## config.mk

```make
export PLATFORM = asap7
export DESIGN_NAME = tpu_sched
export DESIGN_NICKNAME = d
export VERILOG_FILES = /design/src/rtl/tpu_sched_pkg.sv /design/src/rtl/tpu_sched_issue_queue.sv /design/src/rtl/tpu_sched.sv
export SDC_FILE = /design/constraint.sdc
export NUM_CORES = 1
export LEC_CHECK = 0
export BUFFER_PORTS_ARGS = -buffer_cell BUFx2_ASAP7_75t_R
export CAP_MARGIN = 40
export CORE_MARGIN = 1
export CORE_UTILIZATION = 50
export CORNER = BC
export CTS_CLUSTER_SIZE = 24
export DETAILED_ROUTE_END_ITERATION = 7
export PLACE_DENSITY = 0.76
export SETUP_SLACK_MARGIN = 2.0
export SLEW_MARGIN = 20
export SYNTH_ARGS = -nofsm -noshare
export SYNTH_HDL_FRONTEND = slang
export SYNTH_SLANG_ARGS = --single-unit
```

## constraint.sdc

```tcl
# times in ps, capacitances in fF
create_clock -name clock -period 340 [get_ports clock]
set_clock_uncertainty 5 [all_clocks]
set_input_delay 68 -clock clock [delete_from_list [all_inputs] [get_ports clock]]
set_output_delay 68 -clock clock [all_outputs]
set_load 5 [all_outputs]
```

## src/rtl/tpu_sched_pkg.sv

```systemverilog
// Shared types and default sizes for the TPU scheduler slice.
package tpu_sched_pkg;

    localparam int WIDTH_ID    = 8;
    localparam int WIDTH_ISSUE = 4;
    localparam int NUM_TPU_DEF = 4;
    localparam int DEPTH_Q_DEF = 4;

    typedef logic [WIDTH_ID-1:0]    id_t;
    typedef logic [WIDTH_ISSUE-1:0] issue_no_t;

    typedef enum logic {
        IDLE,
        REQ
    } sched_state_t;

    typedef struct packed {
        id_t       thread_id;
        issue_no_t issue_no;
    } sched_entry_t;

endpackage

```

## src/rtl/tpu_sched_issue_queue.sv

```systemverilog
// Issue FIFO: holds {thread id, issue no} entries waiting for a free TPU.
// Full/empty are registered from the next count so they describe the
// queue as it stands at the start of each cycle.
module tpu_sched_issue_queue
    import tpu_sched_pkg::*;
#(
    parameter int DEPTH = DEPTH_Q_DEF
) (
    input  logic         clock,
    input  logic         reset,
    input  logic         push,
    input  sched_entry_t push_data,
    input  logic         pop,
    output sched_entry_t head,
    output logic         full,
    output logic         empty
);
    localparam int AW = $clog2(DEPTH);

    sched_entry_t  mem [DEPTH];
    logic [AW-1:0] wr_ptr;
    logic [AW-1:0] rd_ptr;
    logic [AW:0]   count;
    logic [AW:0]   count_next;
    logic          push_ok;
    logic          pop_ok;

    // A push while full is dropped even if a pop lands in the same cycle.
    assign push_ok = push && !full;
    assign pop_ok  = pop && !empty;
    assign head    = mem[rd_ptr];

    // Occupancy after this cycle's push/pop.
    always_comb begin
        count_next = count + (AW+1)'(push_ok) - (AW+1)'(pop_ok);
    end

    // Entry storage; contents are meaningless while empty so no reset.
    always_ff @(posedge clock) begin
        if (push_ok)
            mem[wr_ptr] <= push_data;
    end

    // Pointers, count and status flags.
    always_ff @(posedge clock or posedge reset) begin
        if (reset) begin
            wr_ptr <= '0;
            rd_ptr <= '0;
            count  <= '0;
            full   <= 1'b0;
            empty  <= 1'b1;
        end else begin
            if (push_ok)
                wr_ptr <= wr_ptr + 1'b1;
            if (pop_ok)
                rd_ptr <= rd_ptr + 1'b1;
            count <= count_next;
            full  <= (count_next == (AW+1)'(DEPTH));
            empty <= (count_next == '0);
        end
    end

endmodule

```

## src/rtl/tpu_sched.sv

```systemverilog
// TPU scheduler: queues issued threads, assigns each to a free TPU by
// round-robin, handshakes with the dispatcher, and turns TPU completion
// pulses into commit requests carrying the original issue number.
//
// state | meaning
// ------+-----------------------------------------------------------
// IDLE  | no dispatch outstanding; looking for head entry + free TPU
// REQ   | O_Req_Dispatch held with latched thread/TPU until acked
module tpu_sched
    import tpu_sched_pkg::*;
#(
    parameter int NUM_TPU = NUM_TPU_DEF,
    parameter int DEPTH_Q = DEPTH_Q_DEF
) (
    input  logic                   clock,
    input  logic                   reset,
    input  logic                   I_Req_Issue,
    input  logic [WIDTH_ID-1:0]    I_ThreadID,
    input  logic [WIDTH_ISSUE-1:0] I_IssueNo,
    output logic                   O_Stall,
    output logic                   O_Empty,
    output logic                   O_Req_Dispatch,
    output logic [WIDTH_ID-1:0]    O_ThreadID,
    output logic [NUM_TPU-1:0]     O_TPU_Sel,
    input  logic                   I_Ack_Dispatch,
    input  logic [NUM_TPU-1:0]     I_Done,
    output logic                   O_Req_Commit,
    output logic [WIDTH_ISSUE-1:0] O_IssueNo,
    output logic [NUM_TPU-1:0]     O_Busy
);
    localparam int PTR_W = $clog2(NUM_TPU);
    typedef logic [PTR_W-1:0] tpu_idx_t;

    sched_state_t       state;
    sched_entry_t       push_entry;
    sched_entry_t       head;
    logic               ack_fire;
    tpu_idx_t           rr_ptr;
    tpu_idx_t           sel_idx;
    tpu_idx_t           rr_idx;
    logic               rr_found;
    logic [PTR_W:0]     rr_cand;
    issue_no_t          lat_issue;
    issue_no_t          slot_q [NUM_TPU];
    logic [NUM_TPU-1:0] busy_q;
    logic [NUM_TPU-1:0] pend_q;
    logic [NUM_TPU-1:0] pend_eff;
    logic [NUM_TPU-1:0] pend_clr;
    tpu_idx_t           pend_idx;
    logic               pend_any;

    assign ack_fire = (state == REQ) && I_Ack_Dispatch;
    assign O_Busy   = busy_q;

    // Pack the incoming request into a queue entry.
    always_comb begin
        push_entry.thread_id = I_ThreadID;
        push_entry.issue_no  = I_IssueNo;
    end

    tpu_sched_issue_queue #(
        .DEPTH (DEPTH_Q)
    ) u_queue (
        .clock     (clock),
        .reset     (reset),
        .push      (I_Req_Issue),
        .push_data (push_entry),
        .pop       (ack_fire),
        .head      (head),
        .full      (O_Stall),
        .empty     (O_Empty)
    );

    // First free TPU at or after the round-robin pointer, wrapping around.
    always_comb begin
        rr_found = 1'b0;
        rr_idx   = '0;
        rr_cand  = '0;
        for (int k = 0; k < NUM_TPU; k++) begin
            rr_cand = {1'b0, rr_ptr} + (PTR_W+1)'(k);
            if (rr_cand >= (PTR_W+1)'(NUM_TPU))
                rr_cand = rr_cand - (PTR_W+1)'(NUM_TPU);
            if (!rr_found && !busy_q[rr_cand[PTR_W-1:0]]) begin
                rr_found = 1'b1;
                rr_idx   = rr_cand[PTR_W-1:0];
            end
        end
    end

    // Lowest-index pending completion, including dones arriving this cycle,
    // so a lone done commits on the very next cycle.
    always_comb begin
        pend_eff = pend_q | (I_Done & busy_q);
        pend_idx = '0;
        pend_any = 1'b0;
        for (int k = NUM_TPU - 1; k >= 0; k--) begin
            if (pend_eff[k]) begin
                pend_any = 1'b1;
                pend_idx = tpu_idx_t'(k);
            end
        end
        pend_clr           = '0;
        pend_clr[pend_idx] = pend_any;
    end

    // Dispatch FSM: latch head and target TPU, hold the request until ack.
    always_ff @(posedge clock or posedge reset) begin
        if (reset) begin
            state          <= IDLE;
            O_Req_Dispatch <= 1'b0;
            O_ThreadID     <= '0;
            O_TPU_Sel      <= '0;
            lat_issue      <= '0;
            sel_idx        <= '0;
            rr_ptr         <= '0;
        end else begin
            case (state)
                IDLE: begin
                    if (!O_Empty && rr_found) begin
                        state          <= REQ;
                        O_Req_Dispatch <= 1'b1;
                        O_ThreadID     <= head.thread_id;
                        lat_issue      <= head.issue_no;
                        O_TPU_Sel      <= {{(NUM_TPU-1){1'b0}}, 1'b1} << rr_idx;
                        sel_idx        <= rr_idx;
                    end
                end
                REQ: begin
                    if (I_Ack_Dispatch) begin
                        state          <= IDLE;
                        O_Req_Dispatch <= 1'b0;
                        O_TPU_Sel      <= '0;
                        rr_ptr         <= (sel_idx == tpu_idx_t'(NUM_TPU - 1)) ?
                                          '0 : sel_idx + 1'b1;
                    end
                end
                default: state <= IDLE;
            endcase
        end
    end

    // Issue number of the thread running on each TPU; only read while busy
    // or pending, so it needs no reset.
    always_ff @(posedge clock) begin
        if (ack_fire)
            slot_q[sel_idx] <= lat_issue;
    end

    // Busy/pending bookkeeping and one commit pulse per cycle.
    always_ff @(posedge clock or posedge reset) begin
        if (reset) begin
            busy_q       <= '0;
            pend_q       <= '0;
            O_Req_Commit <= 1'b0;
            O_IssueNo    <= '0;
        end else begin
            busy_q       <= (busy_q & ~I_Done) | (ack_fire ? O_TPU_Sel : '0);
            pend_q       <= pend_eff & ~pend_clr;
            O_Req_Commit <= pend_any;
            if (pend_any)
                O_IssueNo <= slot_q[pend_idx];
        end
    end

endmodule

```

# Yosys cells after proc, flatten, opt, wreduce, memory -nomap -nowiden

Memories as Yosys holds them, arrays and structs flattened. A register that Yosys moved wholly into a read port is not among the register bits.
Cells that the tools add are included.

Output and inout port bits: 24
Bits of input ports: 20
Logic and storage cells: 115
Memory bits (writable): 64
Register bits: 28
Memories: 2

Shift-type cells: 1
Bitwise operators: 9
Equal/unequal tests: 4
Magnitude comparators: 10
Add/sub/neg operators: 12
Reduce and logical (&&, ||, !) cells: 19
Mux-type cells: 45

Memory list:

| memory      | words | bits a word | rd ports | clocked after memory_dff | wr ports | RTL line                    | RTL |
|---|---|---|---|---|---|---|---|
| u_queue.mem | 4     | 12          | 1        | 1                        | 1        | tpu_sched_issue_queue.sv:20 | `sched_entry_t mem [DEPTH];` |
| slot_q      | 4     | 4           | 1        | 1                        | 1        | tpu_sched.sv:44             | `issue_no_t slot_q [NUM_TPU];` |

Operators by type and width:

| cell                  | number |
|---|---|
| $mux W2               | 13 |
| $mux W1               | 21 |
| $and A4 B4 Y4         | 4 |
| $lt A2 B3 Y1 const B  | 5 |
| $mux W4               | 3 |
| $ge A3 B3 Y1 const B  | 3 |
| $bmux W1 S2           | 4 |
| $logic_and A1 B1 Y1   | 8 |
| $not A4 Y4            | 2 |
| $or A4 B4 Y4          | 2 |
| $pmux W4 S2           | 1 |
| $sub A2 B1 Y2 const B | 4 |
| $logic_not A1 Y1      | 7 |
| $add A2 B1 Y2 const B | 3 |
| $add A2 B2 Y3 const B | 2 |
| $reduce_and A2 Y1     | 3 |
| $ne A2 B2 Y1 const B  | 2 |
| $pmux W1 S2           | 2 |
| $shl A1 B2 Y4 const A | 1 |
| $add A2 B1 Y3 const B | 1 |
| $add A3 B1 Y3         | 1 |
| $eq A3 B3 Y1 const B  | 1 |
| $ge A2 B3 Y1 const B  | 1 |
| $logic_not A3 Y1      | 1 |
| other kinds (5)       | 5 |

# Logic depth before layout (Yosys ltp)

Gate-level depths: netlist (run 1).

Depth after elaboration: 17
Gate-level depth with buffers: 9
Depth with buffers taken out: 9

# Hierarchy

A second synthesis (run 1) with hierarchy kept.

Cells, all modules: 510
Area, all modules: 71.748 µm²

By module, submodules not included:

| module                | area each (µm²) | cells each | sequential area each (µm²) | times used |
|---|---|---|---|---|
| tpu_sched_issue_queue | 38.054          | 277        | 17.409                     | 1 |
| tpu_sched             | 33.694          | 233        | 17.554                     | 1 |

# Worst setup path before layout (run 1)

Ideal clock, no wire load.

Path kind: input port to flip-flop
Start point: in I_Ack_Dispatch
End point: reg u_queue.empty
Buffers on the path: 1
Stages on the path: 9
Library setup time: 14.9 ps
Required time: 320.1 ps
Arrival: 250.5 ps
Path slack: 69.6 ps
Path through: BUFx2 -> AND3x1 -> XNOR2x2 -> AND3x1 -> FAx1 -> XNOR2x2 -> XNOR2x2 -> INVx1 -> AND3x1

Cells in the longest elaborated chain, start to end: 4

RTL lines:

| element                   | RTL line                    | RTL |
|---|---|---|
| from (decl)               | tpu_sched.sv:25             | `input logic I_Ack_Dispatch,` |
| $logic_and A1 B1 Y1       | tpu_sched.sv:52             | `assign ack_fire = (state == REQ) && I_Ack_Dispatch;` |
| $logic_and A1 B1 Y1       | tpu_sched_issue_queue.sv:30 | `assign pop_ok = pop && !empty;` |
| $sub A3 B1 Y3             | tpu_sched_issue_queue.sv:35 | `count_next = count + (AW+1)'(push_ok) - (AW+1)'(pop_ok);` |
| net u_queue.count_next[2] | tpu_sched_issue_queue.sv:24 | `logic [AW:0] count_next;` |
| $logic_not A3 Y1          | tpu_sched_issue_queue.sv:59 | `empty <= (count_next == '0);` |
| to (signal assigned)      | tpu_sched_issue_queue.sv:59 |  |
| to (decl)                 | tpu_sched_issue_queue.sv:16 | `output logic empty` |

The timed path passes the listed nets, and every way through them passes these cells.
A chain may end at the register's enable or synchronous reset.

# Worst setup path after layout (run 1)

Start point: reg state
End point: reg u_queue.empty

Cells in the longest elaborated chain, start to end: 4

RTL lines:

| element                   | RTL line                    | RTL |
|---|---|---|
| from (decl)               | tpu_sched.sv:34             | `sched_state_t state;` |
| from (signal assigned)    | tpu_sched.sv:109            | `state <= IDLE;` |
| from (signal assigned)    | tpu_sched.sv:120            | `state <= REQ;` |
| from (signal assigned)    | tpu_sched.sv:130            | `state <= IDLE;` |
| $logic_and A1 B1 Y1       | tpu_sched.sv:52             |  |
| $logic_and A1 B1 Y1       | tpu_sched_issue_queue.sv:30 |  |
| $sub A3 B1 Y3             | tpu_sched_issue_queue.sv:35 |  |
| net u_queue.count_next[2] | tpu_sched_issue_queue.sv:24 |  |
| $logic_not A3 Y1          | tpu_sched_issue_queue.sv:59 |  |

The timed path passes the listed nets, and every way through them passes these cells.

==> metrics.txt, run 1 <==
M3 WL post-DR=589 um; Die X=13.77 um; GRT Util Overall=7.679%; crit path kind=flip-flop to flip-flop; Final Hold Fails=0; Hold Path Origin=I_Done[0]; GRT Residual Overflow=0; Worst Hold Class=primary input to flip-flop; Diodes inserted=0; DRT M2 WL=427 um; I/O pin count=44; fin. max-slew vios=0; sequential area share after synthesis=50.47%; Worst setup EP type=flip-flop; final hold slack=18.48 ps; synthesized cell area=69.27 um2; Post-CTS Hold Buffers=0; worst path required time=375 ps; Syn Inst Count=501; DRC=0; Yosys warnings=1; synth top area cells=DFFHQNx1, DFFASRHQNx1, AO21x1, NOR2x1, INVx1; area leader, netlist=DFFHQNx1; fin crit share=80.43%; max frequency=3657 MHz; DIE HEIGHT=13.77 um; top cell type's share of synthesized area=26.94%; syn avg cell area=0.1383 um2; die area=189.6 um2; Core Area=136.0 um2; Initial Util=50.92%; routed len/inst=1.698 um; setup bufs post-CTS=0; Layout area overhead=11.62%; drt first pass iters=4; clk sinks=107; Final WS setup=66.53 ps; DRT iter0 DRCs=66; largest net degree at the start of global routing=39; routed wire length=1136 um; M4 wire length=91 um; count of different cell masters after synthesis=32; ANT nets after route=0; P_leak=40.29 nW; Max Cap Viol=0; via count=4,323; CP Cell Sequence=INVx3, AND3x1, XNOR2x2, AND3x1, FAx1, XNOR2x2, XNOR2x2, INVx1, AND3x1; flops & latches, synth=107; status=complete, no violations; Max stage delay on crit path=64 ps; Skew-Pair Late Insertion Delay=51 ps; # port buffers=43; Startpoint Class=flip-flop; post-cts resize count=0; minimum clock period=273.5 ps; RR Startpoint=state; Placement Setup Slack=60.34 ps; Slew @ Worst Pin=118.2 ps; clk slew on worst S/H paths=23 ps; # rows=43; H-tree depth=3; Final #Nets=599; Fillers=692; Final HPWL DP=809.2 um; Max transition margin=63.08%; data arrival time of the worst path=309 ps; Pwr Density=31,430 nW/um2; clock tree from TritonCTS=done; layout cell share with drive strength beyond 1=25.21%; RSZ-0062 raised after global routing=false; vias in the first global route=4,108; gpl congestion=0.5266; Clock Tree Root=BUFx4; Fin Setup TNS=0 ps; Worst Setup SP=state; worst-case clock buffer depth=2; final setup vio count=0; total CTS buffers=9; CP Max Fanout=9; drt via density=6.462; first-pass GRT wire length=1900 um; VDD IR max=9.809 mV; slowest CP cell=DFFASRHQNx1
[cells in the mapped netlist (all sizes together)]
library cell	number
AND2	19
AND3	11
AND4	4
AO21	70
AO22	1
AO221	4
AO32	4
AOI21	18
AOI22	4
AOI221	1
BUF	24
DFFASRHQN	43
DFFHQN	64
FA	1
INV	79
NAND2	35
NAND3	1
NOR2	51
OA21	22
OA211	29
OA22	1
OAI21	2
OAI22	1
OR3	1
OR4	1
TIEHI	1
XNOR2	6
XOR2	3
[registers in the layout, indices dropped and copies added, names as in the netlist, 3 cells and up]
signal,count
lat_issue,4
slot_q,16
O_Busy,4
O_ThreadID,8
pend_q,3
O_IssueNo,4
u_queue.count,3
u_queue.mem,48
O_TPU_Sel,4
[per-layer routing]
metal  part of all wire [%]  vias up  global-route usage (%)
M5                      2.4        0                   1.751
M1                        -     1745                       -
M4                      8.0       35                   3.086
M7                        0        -                       0
M6                        0        0                       0
M3                       52      198                   16.10
M2                       38     2345                   16.49
[cell usage in the layout (no fill, tap or decap), types with 3 or more instances in the layout]
cell	netlist	routed
DFFASRHQNx1	43	43
OA211x2	29	29
NOR2x1	51	51
AOI21x1	18	18
BUFx3	2	5
AND3x1	10	10
TIEHIx1	1	43
AO221x1	4	4
AO32x1	4	4
AO21x1	70	70
OA21x2	22	22
BUFx2	21	43
DFFHQNx1	64	64
AND4x1	4	4
AND2x2	19	19
AOI22x1	4	4
BUFx12	0	3
NAND2x1	35	35
BUFx4	0	9
INVx1	78	78
XNOR2x2	6	6
XOR2x2	3	3
[logic make-up (layout without fill, tap and decap cells)]
group | count (synthesis) | in the layout | synth area share, %
DFF | 107 | 107 | 50.47
xor gates and xnor gates | 9 | 9 | 2.084
adders and majority gates | 1 | 1 | 0.2947
AOI/OAI and AO/OA | 157 | 157 | 23.60
other | 1 | 43 | 0.06314
buffers and inverters | 103 | 143 | 7.704
and+or+nand+nor | 123 | 123 | 15.79
[worst max-delay path: cells and delay by family (launching register included)]
kind | cells | cell delay, ps
xor gates and xnor gates | 3 | 83
adders and majority gates | 1 | 19
buffers and inverters | 2 | 26
DFF | 1 | 64
and+or+nand+nor | 3 | 64
[through the flow]
step / instance area (um2) / std cells / util [%] / power, mW
CTS: 77.32 / 669 / 56.83 / 2.440
finish: 77.32 / 669 / 56.83 / 2.430
detailed placement: 75.33 / 653 / 55.37 / 2.160
global route: 77.32 / 669 / 56.83 / 2.517
global placement: 75.33 / 653 / 55.37 / 2.140
floorplan: 71.11 / 543 / - / 2.035
[area by class of cell]
class                      count  area (um2)  area share (%)
sequential                   107       34.96           45.22
multi-input combinational    290       28.93           37.41
timing repair buffer          48       3.572           4.620
inverter                      79       3.485           4.507
tap                           86       2.508           3.243
tie                           43       1.881           2.433
clock buffer                  12       1.618           2.093
clock inverter                 4      0.3645          0.4714
[worst paths after layout]
path                            slack (ps)  depth (start not counted)       endpoint
worst max-delay path                    67                          9  u_queue.empty
worst min-delay path                    18                          2      O_Busy[0]
worst max register to register          67                          9  u_queue.empty
worst min register to register          34                          1      O_Busy[0]
max in group asynchronous              221                          3  u_queue.empty
min in group asynchronous               23                          2  O_ThreadID[6]
[where the power goes]
group | internal [mW] | switching (mW)
Combinational | 0.556 | 0.539
Sequential | 0.852 | 0.191
Clock | 0.131 | 0.161
Total | 1.54 | 0.891
No activity file was read; power rests on OpenSTA's default activity.
==> run 2: changes to the inputs <==
--- a/config.mk
+++ b/config.mk
@@ -5,6 +5,7 @@
 export SDC_FILE = /design/constraint.sdc
 export NUM_CORES = 1
 export LEC_CHECK = 0
+export ABC_AREA = 1
 export BUFFER_PORTS_ARGS = -buffer_cell BUFx2_ASAP7_75t_R
 export CAP_MARGIN = 40
 export CORE_MARGIN = 1
==> constraint.sdc (replaced) <==
# times in ps, capacitances in fF
create_clock -name clock -period 270 [get_ports clock]
set_clock_uncertainty 5 [all_clocks]
set_input_delay 54 -clock clock [delete_from_list [all_inputs] [get_ports clock]]
set_output_delay 54 -clock clock [all_outputs]
set_load 5 [all_outputs]
==> metrics.txt, run 2 <==
count of different cell masters after synthesis=31 (-3.1%); Fillers=802 (+16%); Post-DP Area=82.61 um2 (+9.7%); Diodes inserted=0 (unchanged); GRT Util Overall=7.741% (+0.063 points); data arrival time of the worst path=276 ps (-32 ps); multi-input logic area=35.28 um2 (+22%); worst path required time=302 ps (-73 ps); Startpoint Class=flip-flop; synth top area cells=DFFHQNx1, DFFASRHQNx1, NOR2x1, NAND2x1, AO21x1; worst-case clock buffer depth=2 (unchanged); GRT Residual Overflow=0 (unchanged); minimum clock period=244.3 ps (-29.14 ps); DRC=0 (unchanged); H-tree depth=3 (unchanged); Worst setup EP type=flip-flop; Worst Hold Class=primary input to flip-flop; DRT iter0 DRCs=103 (+56%); final instance area=84.80 um2 (+9.7%); CP Max Fanout=32 (+23); layout cell share with drive strength beyond 1=21.29% (-3.9 points); synthesized cell area=76.20 um2 (+10%); Skew-Pair Late Insertion Delay=50 ps (about the same); routed len/inst=1.668 um (-1.8%); die area=205.8 um2 (+8.5%); crit path kind=flip-flop to flip-flop; top cell types by occurrence after synthesis=NOR2x1, INVx1, DFFHQNx1; main flop type after synthesis=DFFHQNx1; clk slew on worst S/H paths=22 ps (about the same); syn avg cell area=0.1344 um2 (-2.8%); total CTS buffers=9 (unchanged); clock tree from TritonCTS=done; Final HPWL DP=921.3 um (+14%); gpl congestion=0.5683 (+7.9%); Yosys warnings=1 (unchanged); most common cell after layout, fill and taps aside=NOR2x1; flops & latches, synth=107 (unchanged); RSZ-0062 raised after global routing=false; status=complete, no violations; Initial Util=50.94% (about the same); Largest register FFs=48 (unchanged); setup bufs post-CTS=0 (unchanged); post-cts resize count=0 (unchanged); vias in the first global route=4,605 (+12%); top-count cell post-synth=NOR2x1; drt via density=6.363 (-1.5%); # port buffers=43 (unchanged); ANT nets after route=0 (unchanged); I/O pin count=44 (unchanged); asr flop ratio synth=40.19% (unchanged); fin crit share=90.49% (+10 points); area leader, netlist=DFFHQNx1; largest register by flop count=u_queue.mem; routed wire length=1239 um (+9.1%); clk sinks=107 (unchanged); placed insts=727 (+11%); VDD IR max=8.314 mV (-15%); Die X=14.34 um (+4.2%); Final WS setup=25.67 ps (-40.86 ps); # rows=45 (+4.7%); Post-CTS Hold Buffers=0 (unchanged); max frequency=4093 MHz (+12%); Syn Inst Count=567 (+13%); Non-Filler Instances=743 (+11%); sequential area share after synthesis=45.89% (-4.6 points); Final #Nets=669 (+12%); Slew @ Worst Pin=127.7 ps (+9.559 ps); fin. max-slew vios=0 (unchanged); Pwr Density=41,050 nW/um2 (+31%); Placement Setup Slack=25.72 ps (-34.63 ps); via count=4,728 (+9.4%); Core Area=149.6 um2 (+10%); first-pass GRT wire length=2105 um (+11%); DIE HEIGHT=14.34 um (+4.2%); Top Registers=u_queue.mem x48, slot_q x16, O_ThreadID x8; Final Hold Fails=0 (unchanged); P_leak=44.11 nW (+9.5%); final hold slack=5.294 ps (-13.18 ps); FF+latch area=34.96 um2 (unchanged); drt first pass iters=3 (-1); Fin Setup TNS=0 ps (unchanged); most frequent cells in the layout=NOR2x1, INVx1, DFFHQNx1, NAND2x1, AO21x1; Max Cap Viol=0 (unchanged); largest net degree at the start of global routing=33 (-15%); Clock Tree Root=BUFx4; final setup vio count=0 (unchanged); Layout area overhead=11.29%; Max transition margin=60.09% (-3.0 points); top cell type's share of synthesized area=24.49% (-2.4 points)
==> run 2: cell count changes after synthesis, sizes merged, moves of 11 or more <==
cell | previous run | this run
AND2 | 19 | 8
AO32 | 4 | 15
NAND2 | 35 | 66
NOR2 | 51 | 93
OA211 | 29 | 0
OAI21 | 2 | 21
==> run 2: cell type report <==
class	count	share of cell area, %
clock buffer	13	2.338
multi-input combinational	358	41.61
clock inverter	3	0.2407
inverter	71	3.886
tap	90	3.095
tie	43	2.218
timing repair buffer	58	5.382
sequential	107	41.23
==> run 2: kinds of logic after synthesis <==
group	count (synthesis)	synth area share, %
AND/OR/NAND/NOR	187	22.52
AO/OA/AOI/OAI	161	21.62
flip-flops	107	45.89
buffers and inverters	101	7.750
XOR/XNOR	9	1.894
adder cells (fa/ha/maj)	1	0.2679
other	1	0.05741
==> run 2: metal layers <==
layer | global-route usage, % | wire (um) | vias to the layer above
M1 | - | - | 1931
M2 | 17.08 | 480 | 2560
M3 | 15.96 | 629 | 205
M4 | 2.493 | 100 | 32
M5 | 2.162 | 28 | 0
M6 | 0 | 0 | 0
M7 | 0 | 0 | -
==> run 2: where the power goes <==
group	switching [mW]	internal, mW	leakage [nW]	total, mW
logic	0.988	0.803	27.6	1.79
registers	0.231	1.07	14.6	1.30
clock network	0.197	0.197	1.86	0.393
total	1.42	2.07	44.1	3.48
==> run 2: final timing paths <==
check	depth (start not counted)	slack (ps)	to	from
hold / removal	2	5	O_Busy[0]	I_Done[0]
hold reg to reg	1	32	O_Busy[0]	O_TPU_Sel[0]
min in group asynchronous	2	25	pend_q[2]	reset
max in group asynchronous	3	168	state	reset
setup / recovery	10	26	O_ThreadID[0]	rr_ptr[0]
setup reg to reg	10	26	O_ThreadID[0]	rr_ptr[0]
==> run 2: critical path, stage by stage, from the launching register on <==
cell and delay [ps]:
DFFASRHQNx1 42, BUFx3 27, XOR2x2 36, OAI21x1 13, NAND2x2 16, NAND2x2 11
NOR2x2 10, AOI21x1 9, BUFx6f 24, NOR2x1 12, AO21x2 14
==> run 2: through the flow <==
step           power (mW)  utilization (%)
2_1_floorplan       2.928                -
3_3_place_gp        3.082            55.22
3_5_place_dp        3.112            55.22
4_1_cts             3.495            56.69
5_1_grt             3.608            56.69
6_report            3.481            56.69
